[config.mk]
export PLATFORM = asap7
export DESIGN_NAME = wifi_link
export DESIGN_NICKNAME = d
export VERILOG_FILES = /design/src/rtl/wifi_link.sv
export SDC_FILE = /design/constraint.sdc
export NUM_CORES = 1
export LEC_CHECK = 0
export ABC_AREA = 1
export BUFFER_PORTS_ARGS = -buffer_cell BUFx4_ASAP7_75t_R
export CAP_MARGIN = 10
export CORE_ASPECT_RATIO = 1.5
export CORE_UTILIZATION = 35
export CORNER = TC
export CTS_CLUSTER_SIZE = 14
export DETAILED_ROUTE_END_ITERATION = 6
export PLACE_DENSITY = 0.62
export SETUP_SLACK_MARGIN = 5.0
export SYNTH_ARGS = -nofsm -noshare
export SYNTH_HDL_FRONTEND = slang
export SYNTH_SLANG_ARGS = --single-unit
[constraint.sdc]
# times in ps, capacitances in fF
create_clock -name clk -period 390 [get_ports clk]
set_input_delay 19.5 -clock clk [delete_from_list [all_inputs] [get_ports clk]]
set_output_delay 19.5 -clock clk [all_outputs]
set_load 1 [all_outputs]
[src/rtl/wifi_link.sv]
// wifi_link: UART 8N1 bridge between a serial Wi-Fi module and the alarm controller.
// Ports: clk, reset (async, active-high); uart_rx/uart_tx serial lines (idle high);
// alert/state_code status in; cmd/cmd_valid decoded remote command out;
// tx_busy while a status frame is on the line; frame_err pulses on a bad stop bit.
module wifi_link #(
  parameter int CLKS_PER_BIT = 5208,
  parameter int CMD_HOLD     = 4
) (
  input  logic       clk,
  input  logic       reset,
  input  logic       uart_rx,
  output logic       uart_tx,
  input  logic       alert,
  input  logic [1:0] state_code,
  output logic [3:0] cmd,
  output logic       cmd_valid,
  output logic       tx_busy,
  output logic       frame_err
);
  localparam int CW = $clog2(CLKS_PER_BIT);
  localparam int HW = $clog2(CMD_HOLD + 1);
  localparam logic [CW-1:0] BIT_LAST = CW'(CLKS_PER_BIT - 1);
  localparam logic [CW-1:0] BIT_HALF = CW'(CLKS_PER_BIT / 2 - 1);
  typedef enum logic [1:0] {IDLE, START, DATA, STOP} uart_state_t;
  logic [2:0]    rx_sync_q;
  uart_state_t   rx_state_q, rx_state_d;
  logic [CW-1:0] rx_cnt_q, rx_cnt_d;
  logic [2:0]    rx_bit_q, rx_bit_d;
  logic [7:0]    rx_shift_q, rx_shift_d;
  logic [3:0]    cmd_q, cmd_d, rx_code;
  logic [HW-1:0] hold_q, hold_d;
  logic          ferr_q, ferr_d, rx_line, rx_fall, rx_bit_end, rx_new;
  uart_state_t   tx_state_q, tx_state_d;
  logic [CW-1:0] tx_cnt_q, tx_cnt_d;
  logic [2:0]    tx_bit_q, tx_bit_d, snap_q, snap_d, status;
  logic          tx_idx_q, tx_idx_d, tx_q, tx_d, busy_q, tx_bit_end;
  logic [7:0]    tx_byte;
  // rx_sync_q[1] is the synchronized line; [2] is its previous value for edge detection
  assign rx_line    = rx_sync_q[1];
  assign rx_fall    = rx_sync_q[2] & ~rx_sync_q[1];
  assign rx_bit_end = rx_cnt_q == BIT_LAST;
  assign rx_code    = rx_shift_q == 8'h44 ? 4'b1010 :
                      rx_shift_q == 8'h41 ? 4'b1011 :
                      rx_shift_q == 8'h45 ? 4'b1100 : 4'b0000;
  assign status     = {alert, state_code};
  assign tx_bit_end = tx_cnt_q == BIT_LAST;
  always_comb begin
    rx_state_d = rx_state_q;
    rx_cnt_d   = rx_bit_end ? '0 : rx_cnt_q + 1'b1;
    rx_bit_d   = rx_bit_q;
    rx_shift_d = rx_shift_q;
    ferr_d     = 1'b0;
    rx_new     = 1'b0;
    case (rx_state_q)
      IDLE: begin
        rx_cnt_d = '0;
        if (rx_fall) rx_state_d = START;
      end
      START: if (rx_cnt_q == BIT_HALF) begin
        rx_cnt_d   = '0;
        rx_bit_d   = '0;
        rx_state_d = rx_line ? IDLE : DATA;
      end
      DATA: if (rx_bit_end) begin
        rx_shift_d = {rx_line, rx_shift_q[7:1]};
        rx_bit_d   = rx_bit_q + 1'b1;
        if (rx_bit_q == 3'd7) rx_state_d = STOP;
      end
      default: if (rx_bit_end) begin
        rx_state_d = IDLE;
        ferr_d     = ~rx_line;
        rx_new     = rx_line & (rx_code != 4'b0000);
      end
    endcase
    // a fresh command overrides whatever is being held and restarts the hold
    cmd_d  = rx_new ? rx_code : hold_q == HW'(1) ? 4'b0000 : cmd_q;
    hold_d = rx_new ? HW'(CMD_HOLD) : hold_q != '0 ? hold_q - 1'b1 : hold_q;
  end
  always_comb begin
    tx_state_d = tx_state_q;
    tx_cnt_d   = tx_bit_end ? '0 : tx_cnt_q + 1'b1;
    tx_bit_d   = tx_bit_q;
    tx_idx_d   = tx_idx_q;
    snap_d     = snap_q;
    case (tx_state_q)
      IDLE: begin
        tx_cnt_d = '0;
        tx_bit_d = '0;
        tx_idx_d = 1'b0;
        if (status != snap_q) begin
          snap_d     = status;
          tx_state_d = START;
        end
      end
      START: if (tx_bit_end) tx_state_d = DATA;
      DATA: if (tx_bit_end) begin
        tx_bit_d = tx_bit_q + 1'b1;
        if (tx_bit_q == 3'd7) tx_state_d = STOP;
      end
      default: if (tx_bit_end) begin
        tx_state_d = tx_idx_q ? IDLE : START;
        tx_idx_d   = 1'b1;
      end
    endcase
    // the line level is registered from the next state so uart_tx never glitches
    tx_byte = tx_idx_d ? {5'b00110, snap_d} : 8'h53;
    tx_d    = tx_state_d == START ? 1'b0 : tx_state_d == DATA ? tx_byte[tx_bit_d] : 1'b1;
  end
  always_ff @(posedge clk or posedge reset) begin
    if (reset) begin
      rx_sync_q  <= 3'b111;
      rx_state_q <= IDLE;
      rx_cnt_q   <= '0;
      rx_bit_q   <= '0;
      rx_shift_q <= '0;
      cmd_q      <= '0;
      hold_q     <= '0;
      ferr_q     <= 1'b0;
      tx_state_q <= IDLE;
      tx_cnt_q   <= '0;
      tx_bit_q   <= '0;
      tx_idx_q   <= 1'b0;
      snap_q     <= '0;
      tx_q       <= 1'b1;
      busy_q     <= 1'b0;
    end else begin
      rx_sync_q  <= {rx_sync_q[1:0], uart_rx};
      rx_state_q <= rx_state_d;
      rx_cnt_q   <= rx_cnt_d;
      rx_bit_q   <= rx_bit_d;
      rx_shift_q <= rx_shift_d;
      cmd_q      <= cmd_d;
      hold_q     <= hold_d;
      ferr_q     <= ferr_d;
      tx_state_q <= tx_state_d;
      tx_cnt_q   <= tx_cnt_d;
      tx_bit_q   <= tx_bit_d;
      tx_idx_q   <= tx_idx_d;
      snap_q     <= snap_d;
      tx_q       <= tx_d;
      busy_q     <= tx_state_d != IDLE;
    end
  end
  assign uart_tx   = tx_q;
  assign tx_busy   = busy_q;
  assign cmd       = cmd_q;
  assign cmd_valid = |cmd_q;
  assign frame_err = ferr_q;
endmodule

# Yosys cells after proc, flatten, opt, wreduce, memory -nomap -nowiden
# Cells that the tools add are included.
# totals
register_bits	61
in_bits	6
output_inout_bits	8
# op_classes
addsub	5
order_cmp	1
n_eq_ne	20
n_mux	44
bitwise_logic	3
n_reduce_logical	15
# ops
op	n
two-way mux 13 bit	4
adder 13 x 1 -> 13 bit, second input constant	2
equality test 13 bit, second input constant	2
one-hot mux 13 bit (2 select lines)	1
equality test 8 x 7 -> 1 bit, second input constant	3
two-way mux 2 bit	11
two-way mux 3 bit	7
two-way mux 4 bit	5
equality test 13 x 12 -> 1 bit, second input constant	1
one-hot mux 2 bit (3 select lines)	2
one-hot mux 3 bit (2 select lines)	2
two-way mux 1 bit	9
inequality test 2 bit, second input constant	4
nonzero test 2 bit	4
two-way mux 7 bit	1
adder 3 x 1 -> 3 bit, second input constant	2
equality test 2 x 1 -> 1 bit, second input constant	3
equality test 2 bit, second input constant	3
equality test 3 bit, second input constant	2
nonzero test 3 bit	2
AND reduction 5 bit	1
logical NOT 2 bit	2
< comparator 3 x 4 -> 1 bit, second input constant	1
nonzero test 4 bit	1
12 further kinds	13

# Depth between registers and ports, before layout
# Gate-level depths: netlist of the first run.
# depth
depth_word	9
depth_mapped	12
depth_no_buf	11

# Worst setup path before layout of the first run
# No wires, ideal clock.
# synth_path
kind	reg2reg
from	register rx_cnt_q[0]
to	register rx_cnt_q[10]
setup_ps	25.7
arrival_ps	255.5
required_ps	364.3
path_slack_ps	108.7
stages_incl_launch_ff	10
path_buffers	0
synth_period_minus_slack_ps	281.3
path_cell_list	DFFASRHQNx1 > NOR2x2 > NAND2x1 > OR3x1 > NOR2x1 > NAND2x1 > NOR2x1 > INVx1 > OR3x1 > AOI21x1
# synth_between
elab_chain_len	4
elab_cells_between_ends	6
classes_between	1 x add/sub; 2 x eq/ne; 3 x mux
# synth_lines
element	line	source
start, declared	27	logic [CW-1:0] rx_cnt_q, rx_cnt_d;
start signal, assigned	129	rx_cnt_q <= rx_cnt_d;
adder 13 x 1 -> 13 bit or equality test 13 bit (tied branches)	49, 41	
two-way mux 13 bit	49	rx_cnt_d = rx_bit_end ? '0 : rx_cnt_q + 1'b1;
two-way mux 13 bit	59	START: if (rx_cnt_q == BIT_HALF) begin
one-hot mux 13 bit (2 select lines) *	54	case (rx_state_q)
net rx_cnt_d[10]	27	
# Mark *: on every way through the listed nets, which the timed path passes. The rest lies on a longest branch.
# A chain may end at the register's enable or synchronous reset.

# Worst setup path after layout of the first run
# layout_path
from	register tx_state_q[0]
to	register tx_q (netlist: uart_tx)
# layout_between
elab_cells_between_ends	20
classes_between	4 x eq/ne; 14 x mux; 2 x reduce/logical
# layout_rtl
element	line	source
start, declared	33	uart_state_t tx_state_q, tx_state_d;
start signal, assigned	135	tx_state_q <= tx_state_d;
two-way mux 2 bit	98	if (tx_bit_q == 3'd7) tx_state_d = STOP;
two-way mux 2 bit	96	DATA: if (tx_bit_end) begin
one-hot mux 2 bit (3 select lines) *	85	case (tx_state_q)
net tx_state_d[0]	33	
equality test 2 bit	107	tx_d = tx_state_d == START ? 1'b0 : tx_state_d == DATA ? tx_byte[tx_bit_d] : 1'b1;
two-way mux 1 bit	107	
two-way mux 1 bit *	107	
net tx_d	36	logic tx_idx_q, tx_idx_d, tx_q, tx_d, busy_q, tx_bit_end;
end signal, assigned	140	tx_q <= tx_d;
end, declared	36	
# Mark *: on every way through the listed nets, which the timed path passes. The rest lies on a longest branch. The select of a mux whose other input is x is not followed.

==> metrics.md, run 1 <==
| Metric | Value |
|---|---|
| Max IR drop VDD | 1800 uV |
| Vias in the first global route | 3,292 |
| Top cell type by total area after synthesis | DFFASRHQNx1 |
| Area Overhead vs Synth | 16.1% |
| Final Power | 0.339 mW |
| Post-synthesis cell area | between 50 and 60 um^2 |
| FP Rows | 55 |
| CTS tree | done |
| Crit start category | register |
| Hold Violations, Final | 1 |
| Arr. time, crit path | 369 ps |
| FILL cells | between 700 and 800 |
| TNS Setup | 0 ps |
| Flop pwr share | 39.5% |
| Synth area leaders | DFFASRHQNx1 (43%), NAND2x1 (9.0%), NOR2x1 (7.3%), OAI21x1 (5.4%), AND3x1 (4.7%) |
| Placed cells | 577 |
| Slew at the pin with the worst max-slew slack | 176 ps |
| Routed vias/inst | 5.76 |
| Root buffer cell | BUFx4 |
| Grt total ovfl | 0 |
| Seq/Total Area, Yosys | 43.1% |
| Slew HR | between 40% and 50% |
| Worst-Skew Late Latency | 62 ps |
| Mean Syn Cell Area | 0.135 um^2 |
| Drt wl/cell | 1.46 um |
| Asr flop ratio synth | 100% |
| Die ar. | 208 um^2 |
| Vias | 3,444 |
| GP Congestion | 0.534 |
| Layout Nets | 490 |
| RSZ-0062 raised after global routing | no |
| Max_cap viols | 0 |
| Slew Limit Fails | 0 |
| R2R depth | 8 |
| DP HPWL | 682 um |
| Commonest cells in the netlist | DFFASRHQNx1 (61), INVx1 (58), NAND2x1 (55) |
| Routed Antenna Nets | 0 |
| Crit share post-route | 82.5% |
| Initial Utilization | 35.9% |
| Psw | 0.128 mW |
| Setup Fix Bufs, Post-CTS | 0 |
| Core footprint | 149 um^2 |
| Tmin final | 322 ps |
| Width of the die | 12.1 um |
| Drt pass-1 iters | 4 |
| FMAX | roughly 3100 MHz |
| Failing checks | negative hold slack |
| Die Ht | 17.2 um |
| Worst slack at placement | roughly 66 ps |
| Crit. End Element | register |
| # diodes | 0 |
| Internal power | 0.211 mW |
| Tot GR Track Use | 5.45% |
| Mapped Cells | 398 |
| Multi-input gate area in the final layout | 26.6 um^2 |
| Static leakage | 45.3 nW |
| H-tree levels | 3 |
| Status | complete, but fails checks |
| Post-CTS Resized | 0 |
| Clk pwr share | 38.3% |
| Hold_buf cts | 6 |
| FF+latch count, synth | 61 |
| Clk sinks | 61 |
| Non-filler cells, final | 598 |
| Synth top area share | between 40% and 50% |
| PortBufs | 13 |
| RR Endpoint | uart_tx |
| Combinational share of power | 22.2% |
| Critical Path RT | 437 ps |
| Hold Crit Class | in -> async |
| YS warnings | 1 |
| Clock Skews | roughly 3.5 ps |
| Clock Pin Slew Worst Setup and Hold Paths | 22 ps |
| Reg-to-Reg Start | tx_state_q[0] |
| Worst setup margin | 68.1 ps |
| Crit path max fanout | 12 |
| WS Path Type | reg -> reg |
| Clk buf depth | 2 |
| Share of layout cells above drive strength 1 | approximately 18% |
| Synth unique cells | 30 |
| Top-level port count | 14 |
| Largest net degree at the start of global routing | 40 |
| Synth Flop Type | DFFASRHQNx1 |
| Crit path launch | tx_state_q[0] |
| Drt drc | 0 |
| Reg2Reg Setup Slack | 68 ps |
| Setup violators final | 0 |
| CTS buffer count | 9 |
| Iteration-0 DRC count of the detailed router | 82 |
| First-pass GRT wire length | 1490 um |
| Pwr dens | 5450 nW/um^2 |
| Hold WS | -0.938 ps |
| Reg area | 23.1 um^2 |
| Switch share | 37.8% |
| Final WL | 874 um |
| Most common cell in the synthesized netlist | DFFASRHQNx1 |
[layer usage]
layer	GRT usage [%]	up-vias	wire length, um	part of all wire, %
M1	-	1378	-	-
M2	11.1	1946	331	38
M3	11.9	101	484	55
M4	0.895	19	36	4.1
M5	2.41	0	21	2.4
M6	0	0	0	0
M7	0	-	0	0
[worst max-delay path, stage by stage, from the launching register on]
cell	delay (ps)
DFFASRHQNx1	80
AND2x2	52
INVx1	65
AOI21x1	25
AOI21x1	19
AOI21x1	22
INVx2	16
OAI21x1	13
OAI21x1	13
[sequential cells by signal, indices dropped and copies added (netlist names)]
signal / cells
rx_sync_q: 3
tx_bit_q: 3
cmd: 4
snap_q: 3
rx_state_q: 2
tx_state_q: 2
hold_q: 3
frame_err: 1
rx_cnt_q: 13
rx_shift_q: 8
tx_cnt_q: 13
tx_idx_q: 1
rx_bit_q: 3
uart_tx: 1
tx_busy: 1
[cell type report]
type / instances / area share, %
flip-flops and latches: 61 / 37.2
well taps: 110 / 5.15
inverters: 69 / 5.20
clock buffers: 10 / 1.80
clock inverters: 5 / 0.679
multi-input cells: 262 / 42.8
repair buffers: 20 / 2.97
tie cells: 61 / 4.29
[kinds of logic after synthesis]
kind of cell	count (synthesis)	synth area share [%]
buffers and inverters	74	7.15
other	1	0.0816
DFF	61	43.1
AOI/OAI and AO/OA	64	12.9
and+or+nand+nor	189	34.0
xor gates and xnor gates	9	2.72
[power by group through the flow]
stage                     registers [mW]  clock network (mW)  logic (mW)
after CTS                          0.134               0.133      0.0754
after detailed placement           0.138                   0      0.0741
after floorplan                    0.136                   0      0.0657
after global routing               0.135               0.138      0.0792
final                              0.134               0.130      0.0754
after global placement             0.137                   0      0.0730
[stage by stage]
step / cell area (um^2) / utilization, %
floorplan: 56.2 / -
global placement: 60.3 / 40.4
detailed placement: 60.3 / 40.4
CTS: 62.2 / 41.7
global route: 62.2 / 41.7
finish: 62.2 / 41.7
[cell usage in the layout (no fill, tap or decap)]
cell         instances
AND4x1               5
XNOR2x2              1
BUFx3                1
BUFx4               22
DFFASRHQNx1         61
AND5x1               3
XOR2x1               1
AND3x1              29
AO21x1              16
INVx4                2
OR3x1               10
OR4x1                7
OA211x2              1
INVx1               57
AND2x4               1
NOR3x1               5
NAND3x1              3
INVx5                1
OAI21x1             25
NAND2x2              6
XOR2x2               7
BUFx10               1
AOI21x1             17
AND2x2              12
INVx3                5
OA21x2               5
OR5x1                1
INVx2                9
BUFx2                6
TIEHIx1             61
NOR2x1              45
NAND2x1             55
NOR2x2               7
[worst max-delay path by stage]
| stage | to | slack, ps | cells past startpoint |
|---|---|---|---|
| after floorplan | rx_cnt_q[10] | 109 | 9 |
| after global placement | uart_tx | 71 | 8 |
| after detailed placement | uart_tx | 66 | 8 |
| after CTS | uart_tx | 68 | 8 |
| after global routing | uart_tx | 55 | 8 |
| final | uart_tx | 68 | 8 |
Power figures use the tool's default switching activity.
==> run 2, diff against run 1 <==
Clock period 390 ps to 310 ps, I/O delays scaled along.
==> run 2 against run 1 <==
Compared with the run above:
- the run now ends clean
- combinational power is 49% higher
- utilization is 2.1 points higher
- global-route usage up 0.065 points
- count of clock-buffer cells in the layout increased by 5
- die area stayed put
- routed wire length up 0.92%
- critical path type unchanged
==> metrics.md, run 2 (synthesized netlist as in run 1, its figures left out) <==
| Metric | Value |
|---|---|
| Status | finished, final reports clean |
| Crit. End Element | register |
| Arr. time, crit path | 342 ps |
| Min-Delay Path Depth | 3 |
| Largest net degree at the start of global routing | 25 |
| Core footprint | 149 um^2 |
| # diodes | 0 |
| Max_cap viols | 0 |
| Slew HR | 64.6% |
| Crit path max fanout | 6 |
| Root buffer cell | BUFx4 |
| Grt total ovfl | 0 |
| Clk sinks | 61 |
| Slew Limit Fails | 0 |
| Share of layout cells above drive strength 1 | 22.9% |
| CP dominant cell by count | INVx2 |
| Crit-path max cell delay | 70 ps |
| Vias in the first global route | 3,355 |
| Switch share | about 33% |
| Crit start category | register |
| M4 Resource Use GR | under 10% |
| Top-level port count | 14 |
| CTS buffer count | 9 |
| Critical Path RT | 355 ps |
| R2R depth | 7 |
| Flop pwr share | between 30% and 40% |
| Buffers plus inverters on the worst setup path | 2 |
| Top flop regs | rx_cnt_q: 13 flops, tx_cnt_q: 13 flops, rx_shift_q: 8 flops |
| Final WL | about 880 um |
| Initial Utilization | 35.9% |
| Setup violators final | 0 |
| Combinational share of power | 23.1% |
| Routed Antenna Nets | 0 |
| Clock Skews | 4.84 ps |
| Max IR drop VDD | about 2900 uV |
| PortBufs | 13 |
| Layout Nets | 520 |
| Slowest cell on the critical path | DFFASRHQNx1 |
| Drt pass-1 iters | 3 |
| Worst-Skew Late Latency | 64 ps |
| FILL cells | 764 |
| Worst setup margin | 12.7 ps |
| Internal power | 0.326 mW |
| Crit share post-route | 95.9% |
| CP top delay family | simple AND/OR/NAND/NOR gates |
| M2 usage | 11.4% |
| Worst path cell trace | INVx2, OR4x1, OR3x1, NOR2x2, INVx2, AO21x1, XOR2x2 |
| Pwr dens | 7390 nW/um^2 |
| Width of the die | around 12 um |
| DP HPWL | 695 um |
| Clock Pin Slew Worst Setup and Hold Paths | 21 ps |
| H-tree levels | 3 |
| CTS tree | done |
| FP Rows | between 50 and 60 |
| Clk buf depth | 2 |
| GP Congestion | roughly 0.56 |
| Tot GR Track Use | between 5 and 6% |
| Clk pwr share | between 40% and 50% |
| Hold Crit Class | in -> reg |
| Reg area | 23.1 um^2 |
| Critical path depth | 7 |
| Most frequent cells in the layout | DFFASRHQNx1 (61), TIEHIx1 (61), INVx1 (57) |
| Final Core Density | 43.9% |
| Die Ht | around 17 um |
| Gr busiest metal | M3 |
| Vias | 3,508 |
| RSZ-0062 raised after global routing | no |
| Slew at the pin with the worst max-slew slack | 113 ps |
| FMAX | ~3400 MHz |
| WS Path Type | reg -> reg |
| Routed vias/inst | 5.58 |
| First-pass GRT wire length | 1520 um |
| TNS Setup | 0 ps |
| Tmin final | 297 ps |
| Die ar. | 208 um^2 |
| M3 Usage GRT | 11.9% |
| Multi-input gate area in the final layout | 26.7 um^2 |
| Hold Violations, Final | 0 |
| Drt drc | 0 |
| Psw | 0.158 mW |
| Static leakage | 51.4 nW |
| Worst slack at placement | ~15 ps |
| Final instance area | 65.4 um^2 |
| Iteration-0 DRC count of the detailed router | 52 |
| Post-place instance area | between 60 and 70 um^2 |
| Drt wl/cell | about 1.4 um |
| Area Overhead vs Synth | 22.1% |
-- run 2: area by class of cell --
| cell class | instances | area share, % |
|---|---|---|
| clock inverters | 1 | 0.134 |
| clock buffers | 15 | 3.10 |
| well taps | 110 | 4.90 |
| repair buffers | 50 | 6.75 |
| tie cells | 61 | 4.08 |
| inverters | 69 | 4.95 |
| multi-input cells | 262 | 40.8 |
| flip-flops and latches | 61 | 35.3 |
-- run 2: tightest hold or removal path, stage by stage --
cell and delay, ps:
BUFx2 15, BUFx4 25, AO21x1 28
-- run 2: final timing paths --
path                              start            end  slack (ps)
setup / recovery           rx_cnt_q[11]  rx_state_q[0]          13
max in group asynchronous         reset    tx_cnt_q[2]         200
hold reg to reg            rx_sync_q[0]   rx_sync_q[1]          46
min in group asynchronous         reset         cmd[3]          14
hold / removal                    alert      snap_q[2]           6
setup reg to reg           rx_cnt_q[11]  rx_state_q[0]          13
-- run 2: per-layer routing --
layer  part of all wire (%)  routed length (um)
M2                       38                 333
M3                       55                 487
M4                      4.2                  37
M5                      2.5                  22
M6                        0                   0
M7                        0                   0
-- run 2: per-stage QoR --
step | power, mW | hold slack [ps] | cells
after global routing | 0.501 | 2.80 | 629
after detailed placement | 0.274 | 28.3 | 597
after floorplan | 0.254 | 5.12 | 458
after global placement | 0.272 | 28.5 | 597
after CTS | 0.482 | 0.376 | 621
final | 0.483 | 6.04 | 629
-- run 2: what timing repair did --
action / 4_1_cts / 5_1_grt
setup buffers: 0 / 6
hold buffers: 8 / 2
gates resized for setup: 0 / 1
endpoints found under the hold margin: 22 / 2
endpoints found under the setup margin: 0 / 3
-- run 2: power by group through the flow --
stage	registers, mW	logic, mW	clock network (mW)
after floorplan	0.171	0.0826	0
after global placement	0.170	0.103	0
after detailed placement	0.170	0.104	0
after CTS	0.166	0.106	0.211
after global routing	0.165	0.118	0.218
final	0.164	0.112	0.207
